`config.mk`:
```
export PLATFORM = asap7
export DESIGN_NAME = sigmoid_lut_arbiter
export DESIGN_NICKNAME = d
export VERILOG_FILES = /design/src/rtl/sigmoid_lut_arbiter.sv
export SDC_FILE = /design/constraint.sdc
export NUM_CORES = 1
export LEC_CHECK = 0
export ABC_AREA = 1
export BUFFER_PORTS_ARGS = -buffer_cell BUFx2_ASAP7_75t_R
export CORE_MARGIN = 0.75
export CORE_UTILIZATION = 56
export CORNER = TC
export CTS_CLUSTER_SIZE = 25
export DETAILED_ROUTE_END_ITERATION = 6
export PLACE_DENSITY_LB_ADDON = 0.12
export SKIP_LAST_GASP = 1
export SYNTH_ARGS = -nofsm -noshare
export SYNTH_HDL_FRONTEND = slang
export SYNTH_SLANG_ARGS = --single-unit
```
`constraint.sdc`:
```
# times in ps, capacitances in fF
create_clock -name i_clock -period 1390 [get_ports i_clock]
set_input_delay 208.5 -clock i_clock [delete_from_list [all_inputs] [get_ports i_clock]]
set_output_delay 208.5 -clock i_clock [all_outputs]
set_load 3 [all_outputs]
```
`src/rtl/sigmoid_lut_arbiter.sv`:
```
// sigmoid_lut_arbiter: round-robin sharing of one sigmoid LUT ROM with a credit-limited, tagged response buffer
module sigmoid_lut_arbiter #(
  parameter int NUM_REQ   = 4,
  parameter int IN_W      = 16,
  parameter int ADDR_W    = 10,
  parameter int DATA_W    = 10,
  parameter int SHIFT     = 2,
  parameter int LUT_LAT   = 1,
  parameter int OUT_DEPTH = 2,
  localparam int IDW = (NUM_REQ > 1) ? $clog2(NUM_REQ) : 1
) (
  input  logic                    i_clock,
  input  logic                    i_reset,
  input  logic [NUM_REQ-1:0]      i_req_valid,
  output logic [NUM_REQ-1:0]      o_req_ready,
  input  logic [NUM_REQ*IN_W-1:0] i_req_x,
  output logic                    o_lut_en,
  output logic [ADDR_W-1:0]       o_lut_addr,
  input  logic [DATA_W-1:0]       i_lut_data,
  output logic                    o_rsp_valid,
  input  logic                    i_rsp_ready,
  output logic [DATA_W-1:0]       o_rsp_data,
  output logic [IDW-1:0]          o_rsp_id,
  output logic                    o_busy
);
  localparam int PW = (OUT_DEPTH > 1) ? $clog2(OUT_DEPTH) : 1;
  localparam int CW = $clog2(OUT_DEPTH + 1);
  localparam logic signed [IN_W:0] BIAS = (IN_W+1)'(2 ** (ADDR_W - 1));
  localparam logic signed [IN_W:0] AMAX = (IN_W+1)'(2 ** ADDR_W - 1);
  logic                          r_live;
  logic [IDW-1:0]                r_ptr;
  logic [LUT_LAT-1:0]            r_vld;
  logic [LUT_LAT-1:0][IDW-1:0]   r_ids;
  logic [DATA_W-1:0]             r_data [OUT_DEPTH];
  logic [IDW-1:0]                r_bid  [OUT_DEPTH];
  logic [PW-1:0]                 r_wp, r_rp;
  logic [CW-1:0]                 r_cnt;
  logic                          w_en, w_found, w_gnt, w_ok, w_pop, w_push;
  logic [NUM_REQ-1:0]            w_rot;
  logic [IDW-1:0]                w_gid;
  logic [IN_W-1:0]               w_x;
  logic signed [IN_W:0]          w_t, w_a;
  int                            w_infl;
  // outputs stay quiet while reset is low and for one cycle after release
  assign w_en = i_reset & r_live;
  assign w_rot = NUM_REQ'({i_req_valid, i_req_valid} >> r_ptr);
  always_comb begin
    w_found = 1'b0;
    w_gid = '0;
    for (int k = 0; k < NUM_REQ; k++) begin
      if (!w_found && w_rot[k]) begin
        w_found = 1'b1;
        w_gid = IDW'((int'(r_ptr) + k) % NUM_REQ);
      end
    end
  end
  always_comb begin
    w_x = '0;
    for (int k = 0; k < NUM_REQ; k++) w_x = (w_gid == IDW'(k)) ? i_req_x[k*IN_W +: IN_W] : w_x;
  end
  always_comb begin
    w_infl = 0;
    for (int k = 0; k < LUT_LAT; k++) w_infl = w_infl + int'(r_vld[k]);
  end
  assign w_pop = o_rsp_valid & i_rsp_ready;
  assign w_push = r_vld[LUT_LAT-1];
  assign w_ok = (int'(r_cnt) + w_infl - int'(w_pop)) < OUT_DEPTH;
  assign w_gnt = w_en & w_found & w_ok;
  assign w_t = $signed({w_x[IN_W-1], w_x}) >>> SHIFT;
  assign w_a = w_t + BIAS;
  assign o_req_ready = w_gnt ? (NUM_REQ'(1) << w_gid) : '0;
  assign o_lut_en = w_gnt;
  assign o_lut_addr = !w_gnt ? '0 : w_a[IN_W] ? '0 : (w_a > AMAX) ? '1 : w_a[ADDR_W-1:0];
  assign o_rsp_valid = w_en & (r_cnt != '0);
  assign o_rsp_data = o_rsp_valid ? r_data[r_rp] : '0;
  assign o_rsp_id = o_rsp_valid ? r_bid[r_rp] : '0;
  assign o_busy = w_en & ((|r_vld) | (r_cnt != '0));
  always_ff @(posedge i_clock) begin
    if (!i_reset) begin
      r_live <= 1'b0;
      r_ptr <= '0;
      r_vld <= '0;
      r_ids <= '0;
      r_wp <= '0;
      r_rp <= '0;
      r_cnt <= '0;
    end else begin
      r_live <= 1'b1;
      if (w_gnt) r_ptr <= (w_gid == IDW'(NUM_REQ - 1)) ? '0 : w_gid + IDW'(1);
      r_vld[0] <= w_gnt;
      r_ids[0] <= w_gid;
      for (int i = 1; i < LUT_LAT; i++) begin
        r_vld[i] <= r_vld[i-1];
        r_ids[i] <= r_ids[i-1];
      end
      if (w_push) r_wp <= (r_wp == PW'(OUT_DEPTH - 1)) ? '0 : r_wp + PW'(1);
      if (w_pop) r_rp <= (r_rp == PW'(OUT_DEPTH - 1)) ? '0 : r_rp + PW'(1);
      r_cnt <= r_cnt + CW'(w_push) - CW'(w_pop);
    end
  end
  always_ff @(posedge i_clock) begin
    if (w_push) begin
      r_data[r_wp] <= i_lut_data;
      r_bid[r_wp] <= r_ids[LUT_LAT-1];
    end
  end
endmodule

```
# After elaboration in Yosys (flattened, before gate mapping)
# Memory sizes are Yosys's and may differ from the RTL's. A register that Yosys moved wholly into a read port is not among the register bits.
# Cells that the tools add are included.
# word_totals
register_bits,10
ramBits,24
input_bits,81
output_inout_bits,29
mem_count,2
# memory_table
name,words,width,rd,rd_ports_with_merged_regs,wr,line,rtl
r_data,2,10,1,1,1,34,logic [DATA_W-1:0] r_data [OUT_DEPTH];
r_bid,2,2,1,1,1,35,logic [IDW-1:0] r_bid [OUT_DEPTH];
# classes
n_addsub,11
n_lt_le_gt_ge,2
n_eq_ne,3
shifts,2
muxes,28
bitwise,7
n_reduce_logical,8
# ops
operator,count
$mux W16,4
$mux W10,4
$add A14 B11 Y15 const B,1
$gt A15 B11 Y1 const B,1
$mux W1,13
$mux W2,6
$shr A8 B2 Y4,1
$and A1 B1 Y1,6
$add A2 B1 Y2 const B,2
$add A2 B2 Y2 const B,2
$eq A2 B2 Y1 const B,2
$lt A4 B3 Y1 const B,1
$mux W4,1
$shl A1 B2 Y4 const A,1
$sub A3 B1 Y4,1
$add A2 B1 Y3,1
$logic_and A1 B1 Y1,3
$logic_not A1 Y1,3
$add A1 B1 Y1 const B,2
$add A2 B1 Y2,1
$eq A2 B1 Y1 const B,1
$logic_not A2 Y1,1
$reduce_bool A2 Y1,1
$sub A2 B1 Y2,1
$or A1 B1 Y1,1

# Logic depth before layout (Yosys ltp)
# Gate-level depths: netlist (run 1).
# logic_depth
ltp_word,21
mapped_depth,17
depth_no_buf,16

# Worst setup path before layout (run 1)
# Ideal clock, no wire load.
# synth_timing
kind,in2out
start,in i_reset
end,out o_lut_addr[0]
arrival_ps,530.3
required_ps,1181.5
slack_ps,651.2
path_stages,15
cell_sequence,INVx1 NOR2x1 INVx1 AOI21x1 AND2x2 XOR2x2 OR2x2 NAND2x1 AOI211x1 BUFx3 NAND2x1 NOR2x1 AOI21x1 BUFx4f AOI21x1
# synth_between
elab_chain_cells,7
word_cells_on_any_way,8
# synth_rtl
element,line,rtl
"start, declared",13,"input logic i_reset,"
$and A1 B1 Y1 *,45,assign w_en = i_reset & r_live;
$and A1 B1 Y1,74,assign o_rsp_valid = w_en & (r_cnt != '0);
$and A1 B1 Y1,65,assign w_pop = o_rsp_valid & i_rsp_ready;
$sub A3 B1 Y4,67,assign w_ok = (int'(r_cnt) + w_infl - int'(w_pop)) < OUT_DEPTH;
$lt A4 B3 Y1,67,
$and A1 B1 Y1 *,68,assign w_gnt = w_en & w_found & w_ok;
named net o_lut_en,17,"output logic o_lut_en,"
$mux W10 *,73,assign o_lut_addr = !w_gnt ? '0 : w_a[IN_W] ? '0 : (w_a > AMAX) ? '1 : w_a[ADDR_W-1:0];
"end, declared",18,"output logic [ADDR_W-1:0] o_lut_addr,"
# Mark *: on every way through the listed nets, which the timed path passes. The rest lies on a longest branch.

# Worst setup path after layout (run 1)
# layout_timing
start,in i_req_valid[0]
end,out o_lut_addr[4]
# layout_between
elab_chain_cells,21
word_cells_on_any_way,30
# layout_rtl
element,line,rtl
"start, declared",14,"input logic [NUM_REQ-1:0] i_req_valid,"
$shr A8 B2 Y4 *,46,"assign w_rot = NUM_REQ'({i_req_valid, i_req_valid} >> r_ptr);"
$mux W1,51,if (!w_found && w_rot[k]) begin
$logic_not A1 Y1,51,
$logic_and A1 B1 Y1,51,
$mux W1,51,
$logic_not A1 Y1,51,
$logic_and A1 B1 Y1,51,
$mux W1,51,
$logic_not A1 Y1,51,
$logic_and A1 B1 Y1,51,
$mux W2,51,
$logic_not A2 Y1,59,for (int k = 0; k < NUM_REQ; k++) w_x = (w_gid == IDW'(k)) ? i_req_x[k*IN_W +: IN_W] : w_x;
$mux W16 (4 in series),59,
$add A14 B11 Y15,70,assign w_a = w_t + BIAS;
$gt A15 B11 Y1,73,
$mux W10 (2 in series),73,
$mux W10 *,73,
# Every way passes the cells marked *; elsewhere a longest branch is shown, timed or not.

==> results of run 1 <==
-- where the power goes --
group          switching (mW)  internal (mW)  leakage (nW)
Clock                  0.0108         0.0125          1.32
Combinational          0.0432         0.0309          28.8
Sequential            0.00747         0.0431          7.95
Total                  0.0615         0.0866          38.0
-- layout by cell type, fill, tap and decap left out, drive strengths merged --
cell type  instances
AO22               9
AND2              12
DFFHQN            35
AOI211             7
XOR2               4
OA21              33
OR3                1
BUF              108
OAI21             13
AOI21             15
AO21               7
INV               39
AND3               2
NOR2              57
NOR3              10
OR2                1
NAND2             56
AOI221             9
NAND3              3
-- routing by layer --
metal	track usage (%)	share of wire [%]	up-vias
M5	5.57	10	0
M3	19.5	47	161
M1	-	-	1256
M7	0	0	-
M2	18.6	35	1494
M6	0	0	0
M4	3.14	7.7	74
-- Yosys cell counts (9+ instances only) --
library cell,n
NOR2x1,53
AO22x1,9
AOI221x1,9
OAI21x1,13
INVx1,36
BUFx2,10
NOR3x1,10
AOI21x1,15
NAND2x1,50
OA21x2,33
AND2x2,10
DFFHQNx1,35
-- worst max path at each step --
| stage | from | endpoint | cells past startpoint | slack, ps |
|---|---|---|---|---|
| 2_1_floorplan | i_reset | o_lut_addr[0] | 15 | 651 |
| 3_3_place_gp | i_req_valid[0] | o_lut_addr[2] | 16 | 491 |
| 3_5_place_dp | i_req_valid[0] | o_lut_addr[4] | 16 | 483 |
| 4_1_cts | i_req_valid[0] | o_lut_addr[4] | 16 | 484 |
| 5_1_grt | i_req_valid[0] | o_lut_addr[4] | 16 | 458 |
| 6_report | i_req_valid[0] | o_lut_addr[4] | 16 | 486 |
-- state kept, by name, indices dropped and copies added (netlist names), named ones only --
name / flops
r_cnt: 2
r_live: 1
r_wp: 1
r_vld: 1
r_ptr: 2
r_data: 20
r_ids: 2
r_bid: 4
r_rp: 1
-- logic make-up (layout without fill, tap and decap cells) --
group	after synthesis	count (layout)	synth area share, %
AOI/OAI and AO/OA	93	93	28.9
xor gates and xnor gates	4	4	1.61
buffers and inverters	54	147	8.57
DFF	35	35	25.6
and+or+nand+nor	142	142	35.3
-- final cells by class --
cell class | count | area (sq um) | area share (%)
multi-input cells | 239 | 26.2 | 54.2
flip-flops and latches | 35 | 10.2 | 21.1
repair buffers | 101 | 7.36 | 15.2
well taps | 62 | 1.81 | 3.74
inverters | 38 | 1.72 | 3.56
clock buffers | 7 | 0.919 | 1.90
clock inverters | 1 | 0.102 | 0.211
==> metrics, run 1 <==
status=finished clean; Fin. Hold Viols=0; GRT Util Overall=9.60%; largest net degree at the start of global routing=24; Fmax achieved=1110 MHz; worst hold start=r_ids[0]$_SDFF_PN0_; P_leak=38.0 nW; maximum clock insertion buffer count=2; total gr overflow=0; Non-Filler Instances=483; area delta synth->final=21.3%; worst min-delay path endpoint=r_bid[1][0]$_DFFE_PP_; pwr/cell area=3060 nW/um^2; post-route ant nets=0; Synth top area share=25.6%; Buffers & Inverters on Critical Path=3; htree depth=2; post-CTS resize count=0; Clock Latency Late Sink=53 ps; first-pass GRT wire length=1250 um; IO Port Bufs=101; DRC viols=0; DR WL M4=about 57 um; number of global-route vias before repair=between 3k and 4k; Post-Synthesis Net Count=just over 400; synth warn=1; skew final=between 5 and 6 ps; Least-Margin Pin Slew=just over 200 ps; R2R depth=11; setup tns final=0 ps; FF+latch count, synth=35; Final Util=68.5%; via-per-instance ratio=6.18; RSZ-0062 raised after global routing=false; Initial Utilization=56.5%; CTS tree=built; Slew Limit Fails=0; Synth cell types=27; Die W=around 9.9 um; fin crit share=65.1%; CTS sink count=35; Clock transition at path regs=approximately 36 ps; routed len/inst=roughly 1.5 um; WL final=between 700 and 800 um; Core Area=70.5 sq um; nature of the critical path startpoint=input port; R2R setup slack=851 ps; worst IR drop on VDD=0.000846 V; via count=2985; die height=9.93 um; Syn Std Cell Area=about 40 sq um; Slew headroom=36.1%; ANT cells=0; maxcap violations=0; FF-to-FF End=r_ptr[1]$_SDFFE_PN0P_; Slowest-stage cell, CP=OAI21x1; Avg Cell Area, Syn=between 0.1 and 0.15 sq um; crit end category=primary output; Gate Count Post-Synth=328; post-route worst setup slack=about 490 ps; clock root buffer=BUFx2; CP Cell Sequence=BUFx2 > NAND2x1 > NAND2x2 > NOR2x2 > NAND2x2 > NOR2x2 > OAI21x1 > INVx2 > NOR2x1 > NAND2x1 > NAND2x1 > NOR2x1 > AND2x4 > AOI21x1 > AOI21x1 > BUFx2; Post-synth top flop=DFFHQNx1; critical path class=input port to primary output; Seq/Total Area, Yosys=25.6%; Post-DP HPWL=607 um; critical-path maximum fanout=13; critical path's largest stage delay=72 ps; die area=98.6 sq um; fill cell count=410; design area=48.3 sq um; ratio of cells with drive above 1 in the final layout=40.6%; Starting DRT DRC Count=16; largest area contributor in the netlist=DFFHQNx1; Crit path top cell by count=NAND2x1; Post-CTS Hold Buffers=0; Critical Path AT=roughly 700 ps; Top delay family on crit path=simple AND/OR/NAND/NOR gates; share of synthesized registers carrying an async set or reset=0%; Pre-Repair DR Iteration Count=2; worst hold slack=50.1 ps; worst r2r src=r_ptr[0]$_SDFFE_PN0P_; wl on M2=roughly 260 um; IO Count=110; setup repair bufs after CTS=0; TritonCTS Buffers=5; Design Power=approximately 0.15 mW; ranking of synthesized cells by area=DFFHQNx1 26%, NOR2x1 12%, NAND2x1 11%; WP data required=1182 ps; Final GP Congestion=0.560; Final min period=roughly 900 ps; Rows=31; Hold Path Class=register to register; Routed M3 length=346 um; pre-CTS setup slack=roughly 480 ps; Post-DP Area=47.3 sq um; final setup fails=0; # nets final=501; # placed instances=475; hold path depth=1
No activity file was read; power rests on OpenSTA's default activity.
==> inputs of run 2 (changes only) <==
--- a/config.mk
+++ b/config.mk
@@ -8,7 +8,7 @@
 export ABC_AREA = 1
 export BUFFER_PORTS_ARGS = -buffer_cell BUFx2_ASAP7_75t_R
 export CORE_MARGIN = 0.75
-export CORE_UTILIZATION = 56
+export CORE_UTILIZATION = 47
 export CORNER = TC
 export CTS_CLUSTER_SIZE = 25
 export DETAILED_ROUTE_END_ITERATION = 6
==> constraint.sdc (replaced) <==
# times in ps, capacitances in fF
create_clock -name i_clock -period 810 [get_ports i_clock]
set_input_delay 121.5 -clock i_clock [delete_from_list [all_inputs] [get_ports i_clock]]
set_output_delay 121.5 -clock i_clock [all_outputs]
set_load 3 [all_outputs]
==> metrics, run 2 (synthesis gave the netlist of run 1 again) <==
IO Count=110 (unchanged); number of global-route vias before repair=3082 (was 3042); die height=10.7 um (was 9.93 um); Final min period=roughly 750 ps; WL final=747 um (was 737 um); top flop regs=r_data: 20 flops, r_bid: 4 flops (unchanged); # nets final=503 (was 501); Initial Utilization=48.7% (was 56.5%); Routed M3 length=354 um (was 346 um); skew final=4.47 ps (was 5.70 ps); post-route worst setup slack=55.3 ps (was 486 ps); Pre-Repair DR Iteration Count=2 (unchanged); DR WL M4=41 um (was 57 um); status=finished clean (unchanged); clock share of power=11.7% (was 15.8%); maximum clock insertion buffer count=2 (unchanged); CTS sink count=35 (unchanged); post-CTS resize count=0 (unchanged); Final GP Congestion=0.538 (was 0.560); Post-CTS Hold Buffers=0 (unchanged); Hold Path Class=register to register (unchanged); critical path class=register to primary output (was input port to primary output); via-per-instance ratio=6.10 (was 6.18); NetSw=0.103 mW (was 0.0615 mW); IO Port Bufs=101 (unchanged); largest net degree at the start of global routing=24 (unchanged); first-pass GRT wire length=1240 um (was 1250 um); critical path's largest stage delay=115 ps (was 72 ps); CP Cell Sequence=NAND2x1 > NAND2x2 > NOR2x2 > NAND2x2 > NOR2x2 > AOI21x1 > NAND2x2 > AND2x2 > NAND2x1 > NAND2x1 > NOR2x1 > AND2x4 > AOI21x1 > AOI21x1 > BUFx2 (was BUFx2 > NAND2x1 > NAND2x2 > NOR2x2 > NAND2x2 > NOR2x2 > OAI21x1 > INVx2 > NOR2x1 > NAND2x1 > NAND2x1 > NOR2x1 > AND2x4 > AOI21x1 > AOI21x1 > BUFx2); DRC viols=0 (unchanged); max reg flops=20 (unchanged); Non-Filler Instances=489 (was 483); Slew Limit Fails=0 (unchanged); CTS tree=built (unchanged); Die W=10.7 um (was 9.93 um); setup repair bufs after CTS=0 (unchanged); Least-Margin Pin Slew=205 ps (was 204 ps); Most flops, register=r_data (unchanged); pwr/cell area=5030 nW/um^2 (was 3060 nW/um^2); most frequent cells in the layout=107 x BUFx2, 53 x NOR2x1, 50 x NAND2x1, 36 x INVx1, 35 x DFFHQNx1 (was 106 x BUFx2, 53 x NOR2x1, 50 x NAND2x1, 36 x INVx1, 35 x DFFHQNx1); Core Area=81.8 sq um (was 70.5 sq um); post-route ant nets=0 (unchanged); die area=115 sq um (was 98.6 sq um); final setup fails=0 (unchanged); worst hold slack=49.2 ps (was 50.1 ps); fin crit share=approximately 93%; nature of the critical path startpoint=register (was input port); Clock Latency Late Sink=52 ps (was 53 ps); Fin. Hold Viols=0 (unchanged); clock root buffer=BUFx2 (unchanged); htree depth=2 (unchanged); crit end category=primary output (unchanged); total gr overflow=0 (unchanged); combinational share of power=52.5% (was 50.1%); maxcap violations=0 (unchanged); setup tns final=0 ps (unchanged); Seq pwr share=35.8% (was 34.2%); area delta synth->final=21.2% (was 21.3%); Slowest-stage cell, CP=DFFHQNx1 (was OAI21x1); WP data required=689 ps (was 1182 ps); # placed instances=481 (was 475); wl on M2=274 um (was 258 um); most common cell after layout, fill and taps aside=BUFx2 (unchanged); Starting DRT DRC Count=44 (was 16); via count=2981 (was 2985); Clock transition at path regs=31 ps (was 36 ps); ANT cells=0 (unchanged); Int Pwr=0.140 mW (was 0.0866 mW); switch share=42.4% (was 41.5%); RSZ-0062 raised after global routing=false (unchanged); Slew headroom=35.8% (was 36.1%); P_leak=37.7 nW (was 38.0 nW); routed len/inst=1.53 um (about the same); Critical Path AT=633 ps (was 696 ps); Post-DP HPWL=603 um (was 607 um); worst IR drop on VDD=0.00143 V (was 0.000846 V); Fmax achieved=1320 MHz; critical-path maximum fanout=13 (unchanged); GRT Util Overall=8.32% (was 9.60%); pre-CTS setup slack=117 ps (was 483 ps); Rows=33 (was 31); ratio of cells with drive above 1 in the final layout=40.9% (was 40.6%); TritonCTS Buffers=5 (unchanged)
## run 2: cell count changes in the layout (fill, tap and decap cells not counted), sizes merged
cell  change
BUF       +3
INV       -1
## run 2: layer usage
layer	vias up	part of all wire, %	global-route usage (%)
M7	-	0	0
M6	0	0	0
M5	0	10	4.77
M4	80	5.5	1.66
M3	144	47	17.0
M2	1497	37	17.0
M1	1260	-	-
## run 2: final timing paths
check / startpoint / endpoint / slack [ps] / cells past startpoint
worst max-delay path: r_ptr[0]$_SDFFE_PN0P_ / o_lut_addr[3] / 55 / 15
worst min-delay path: r_ids[1]$_SDFF_PN0_ / r_bid[0][1]$_DFFE_PP_ / 49 / 1
worst max register to register: r_ptr[0]$_SDFFE_PN0P_ / r_ptr[1]$_SDFFE_PN0P_ / 304 / 13
worst min register to register: r_ids[1]$_SDFF_PN0_ / r_bid[0][1]$_DFFE_PP_ / 49 / 1
## run 2: critical path, delay by kind of cell, from the launching register on
family / cells / cell delay (ps)
compound gates: 3 / 102
buf+inv: 1 / 30
flops: 1 / 115
simple gates: 11 / 323
## run 2: final cells by class
cell class              instances  area, sq um
fillers                       525         33.5
multi-input cells             239         26.2
flip-flops and latches         35         10.2
repair buffers                103         7.54
well taps                      66         1.92
inverters                      38         1.72
clock buffers                   8        0.671
## run 2: metrics by stage
step	cell area, sq um	util (%)	power [mW]
3_3_place_gp	47.6	58.2	0.216
6_report	48.3	59.0	0.243
2_1_floorplan	39.8	-	0.202
5_1_grt	48.3	59.0	0.253
4_1_cts	48.3	59.0	0.244
3_5_place_dp	47.6	58.2	0.217
## run 2: power by group through the flow
stage / logic, mW / registers (mW) / clock network (mW)
floorplan: 0.115 / 0.0869 / 0
global placement: 0.127 / 0.0891 / 0
detailed placement: 0.128 / 0.0891 / 0
CTS: 0.128 / 0.0868 / 0.0289
global route: 0.135 / 0.0878 / 0.0305
finish: 0.127 / 0.0867 / 0.0284
==> inputs of run 3 (changes only) <==
--- a/config.mk
+++ b/config.mk
@@ -8,7 +8,7 @@
 export ABC_AREA = 1
 export BUFFER_PORTS_ARGS = -buffer_cell BUFx2_ASAP7_75t_R
 export CORE_MARGIN = 0.75
-export CORE_UTILIZATION = 47
+export CORE_UTILIZATION = 30
 export CORNER = TC
 export CTS_CLUSTER_SIZE = 25
 export DETAILED_ROUTE_END_ITERATION = 6
==> constraint.sdc (replaced) <==
# times in ps, capacitances in fF
create_clock -name i_clock -period 810 [get_ports i_clock]
set_input_delay 40.5 -clock i_clock [delete_from_list [all_inputs] [get_ports i_clock]]
set_output_delay 40.5 -clock i_clock [all_outputs]
set_load 3 [all_outputs]
==> metrics, run 3 (synthesis gave the netlist of run 1 again) <==
top flop regs=r_data: 20 flops, r_bid: 4 flops (unchanged); IO Port Bufs=101 (unchanged); critical path's largest stage delay=111 ps (was 115 ps); area delta synth->final=23.9% (was 21.2%); critical path class=register to primary output (unchanged); pwr/cell area=5310 nW/um^2 (was 5030 nW/um^2); clock root buffer=BUFx4 (was BUFx2); Fin. Hold Viols=0 (unchanged); Fmax achieved=1490 MHz (was 1320 MHz); ANT cells=0 (unchanged); most common cell after layout, fill and taps aside=BUFx2 (unchanged); maximum clock insertion buffer count=2 (unchanged); htree depth=2 (unchanged); status=finished clean (unchanged); P_leak=38.6 nW (was 37.7 nW); Buffers & Inverters on Critical Path=2 (was 1); setup tns final=0 ps (unchanged); R2R setup slack=322 ps (was 304 ps); Top delay family on crit path=simple AND/OR/NAND/NOR gates (unchanged); final setup fails=0 (unchanged); die height=13.0 um (was 10.7 um); Core Area=130 sq um (was 81.8 sq um); Initial Utilization=30.5% (was 48.7%); CP Cell Sequence=INVx4 > NAND2x2 > NAND2x2 > NOR2x2 > NAND2x2 > NOR2x2 > AOI21x1 > NAND2x2 > NOR2x1 > NAND2x1 > NAND2x1 > NOR2x1 > AND2x4 > AOI21x1 > AOI21x1 > BUFx2 (was NAND2x1 > NAND2x2 > NOR2x2 > NAND2x2 > NOR2x2 > AOI21x1 > NAND2x2 > AND2x2 > NAND2x1 > NAND2x1 > NOR2x1 > AND2x4 > AOI21x1 > AOI21x1 > BUFx2); WL final=800 um (was 747 um); ratio of cells with drive above 1 in the final layout=40.9% (unchanged); post-CTS resize count=0 (unchanged); nature of the critical path startpoint=register (unchanged); Post-DP HPWL=642 um (was 603 um); routed len/inst=1.58 um (was 1.53 um); FF-to-FF End=r_ptr[1]$_SDFFE_PN0P_ (unchanged); worst IR drop on VDD=0.00174 V (was 0.00143 V); skew final=3.68 ps (was 4.47 ps); DR WL M4=47 um (was 41 um); Least-Margin Pin Slew=204 ps (was 205 ps); setup repair bufs after CTS=0 (unchanged); RSZ-0062 raised after global routing=false (unchanged); wl on M2=302 um (was 274 um); via-per-instance ratio=5.82 (was 6.10); worst min-delay path endpoint=r_data[0][9]$_DFFE_PP_ (was r_bid[0][1]$_DFFE_PP_); DRC viols=0 (unchanged); critical-path maximum fanout=13 (unchanged); Rows=42 (was 33); Final min period=673 ps (was 755 ps); CTS tree=built (unchanged); hold path depth=2 (was 1); first-pass GRT wire length=1280 um (was 1240 um); Die W=13.0 um (was 10.7 um); Post-CTS Hold Buffers=1 (was 0); Clock transition at path regs=23 ps (was 31 ps); Slew Limit Fails=0 (unchanged); max reg flops=20 (unchanged); Critical Path AT=632 ps (was 633 ps); # nets final=503 (unchanged); Crit path top cell by count=NAND2x2; fill cell count=689 (was 525); crit end category=primary output (unchanged); Final GP Congestion=0.517 (was 0.538); via count=2949 (was 2981); GRT Util Overall=5.86% (was 8.32%); IO Count=110 (unchanged); CTS sink count=35 (unchanged); largest net degree at the start of global routing=24 (unchanged); fin crit share=83.1% (was 93.2%); Pre-Repair DR Iteration Count=3 (was 2); Hold Path Class=input port to register (was register to register); maxcap violations=0 (unchanged); Design Power=0.262 mW (was 0.243 mW); worst r2r src=r_ptr[0]$_SDFFE_PN0P_ (unchanged); number of global-route vias before repair=2989 (was 3082); most frequent cells in the layout=103 x BUFx2, 53 x NOR2x1, 50 x NAND2x1, 36 x INVx1, 35 x DFFHQNx1 (was 107 x BUFx2, 53 x NOR2x1, 50 x NAND2x1, 36 x INVx1, 35 x DFFHQNx1); Slew headroom=36.1% (was 35.8%); Most flops, register=r_data (unchanged); Clock Latency Late Sink=55 ps (was 52 ps); Starting DRT DRC Count=29 (was 44); Routed M3 length=381 um (was 354 um); Slowest-stage cell, CP=DFFHQNx1 (unchanged); total gr overflow=0 (unchanged); R2R depth=12 (was 13); post-route ant nets=0 (unchanged); die area=170 sq um (was 115 sq um); WP data required=770 ps (was 689 ps); worst hold start=i_lut_data[9] (was r_ids[1]$_SDFF_PN0_); TritonCTS Buffers=5 (unchanged)
[run 3: cell types whose count changed in the layout (fill, tap and decap cells not counted)]
cell | previous run | this run
BUFx10 | 0 | 1
BUFx4 | 0 | 5
BUFx3 | 2 | 1
BUFx24 | 0 | 1
BUFx4f | 2 | 0
BUFx2 | 107 | 103
[run 3: through the flow]
stage / hold WS [ps] / util [%] / setup WS (ps) / area (sq um) / std cells
floorplan: 29.9 / - / 358 / 39.8 / 328
detailed placement: 54.4 / 36.8 / 200 / 48.0 / 498
global route: 6.04 / 37.8 / 105 / 49.3 / 507
global placement: 54.5 / 36.8 / 202 / 48.0 / 498
finish: 8.02 / 37.8 / 137 / 49.3 / 507
CTS: 7.01 / 37.8 / 134 / 49.3 / 507
[run 3: worst register-to-register path, stage delays in order, from the launching register on]
cell	delay, ps
DFFHQNx1	111
INVx4	46
NAND2x2	23
NAND2x2	17
NOR2x2	25
NAND2x2	21
NOR2x2	14
OAI21x1	40
OAI21x1	47
INVx1	64
AND2x2	36
OR3x1	16
AND2x2	19
[run 3: cell type report]
class	count	area (sq um)	share of cell area, %
Inverter	38	1.72	3.49
Sequential cell	35	10.2	20.7
Timing Repair Buffer	103	7.52	15.3
Clock buffer	8	1.22	2.48
Tap cell	84	2.45	4.97
Multi-Input combinational cell	239	26.2	53.1
[run 3: report_power, final]
part | switching [mW] | total [mW] | internal, mW
sequential | 0.0126 | 0.0868 | 0.0742
clock | 0.0175 | 0.0473 | 0.0298
combinational | 0.0741 | 0.128 | 0.0536
[run 3: worst max path at each step]
stage / slack (ps) / endpoint / depth (start not counted) / start
after floorplan: 358 / o_lut_addr[0] / 15 / r_ptr[0]$_SDFFE_PN0P_
after global placement: 202 / o_lut_addr[4] / 15 / r_ptr[0]$_SDFFE_PN0P_
after detailed placement: 200 / o_lut_addr[1] / 16 / r_ptr[0]$_SDFFE_PN0P_
after CTS: 134 / o_lut_addr[5] / 16 / r_ptr[0]$_SDFFE_PN0P_
after global routing: 105 / o_lut_addr[2] / 16 / r_ptr[0]$_SDFFE_PN0P_
final: 137 / o_lut_addr[4] / 16 / r_ptr[0]$_SDFFE_PN0P_
[run 3: per-layer routing]
layer	up-vias	share of wire, %	track usage [%]
M1	1260	-	-
M2	1474	38	11.6
M3	136	48	12.4
M4	79	5.9	1.97
M5	0	8.6	2.54
M6	0	0	0
M7	-	0	0
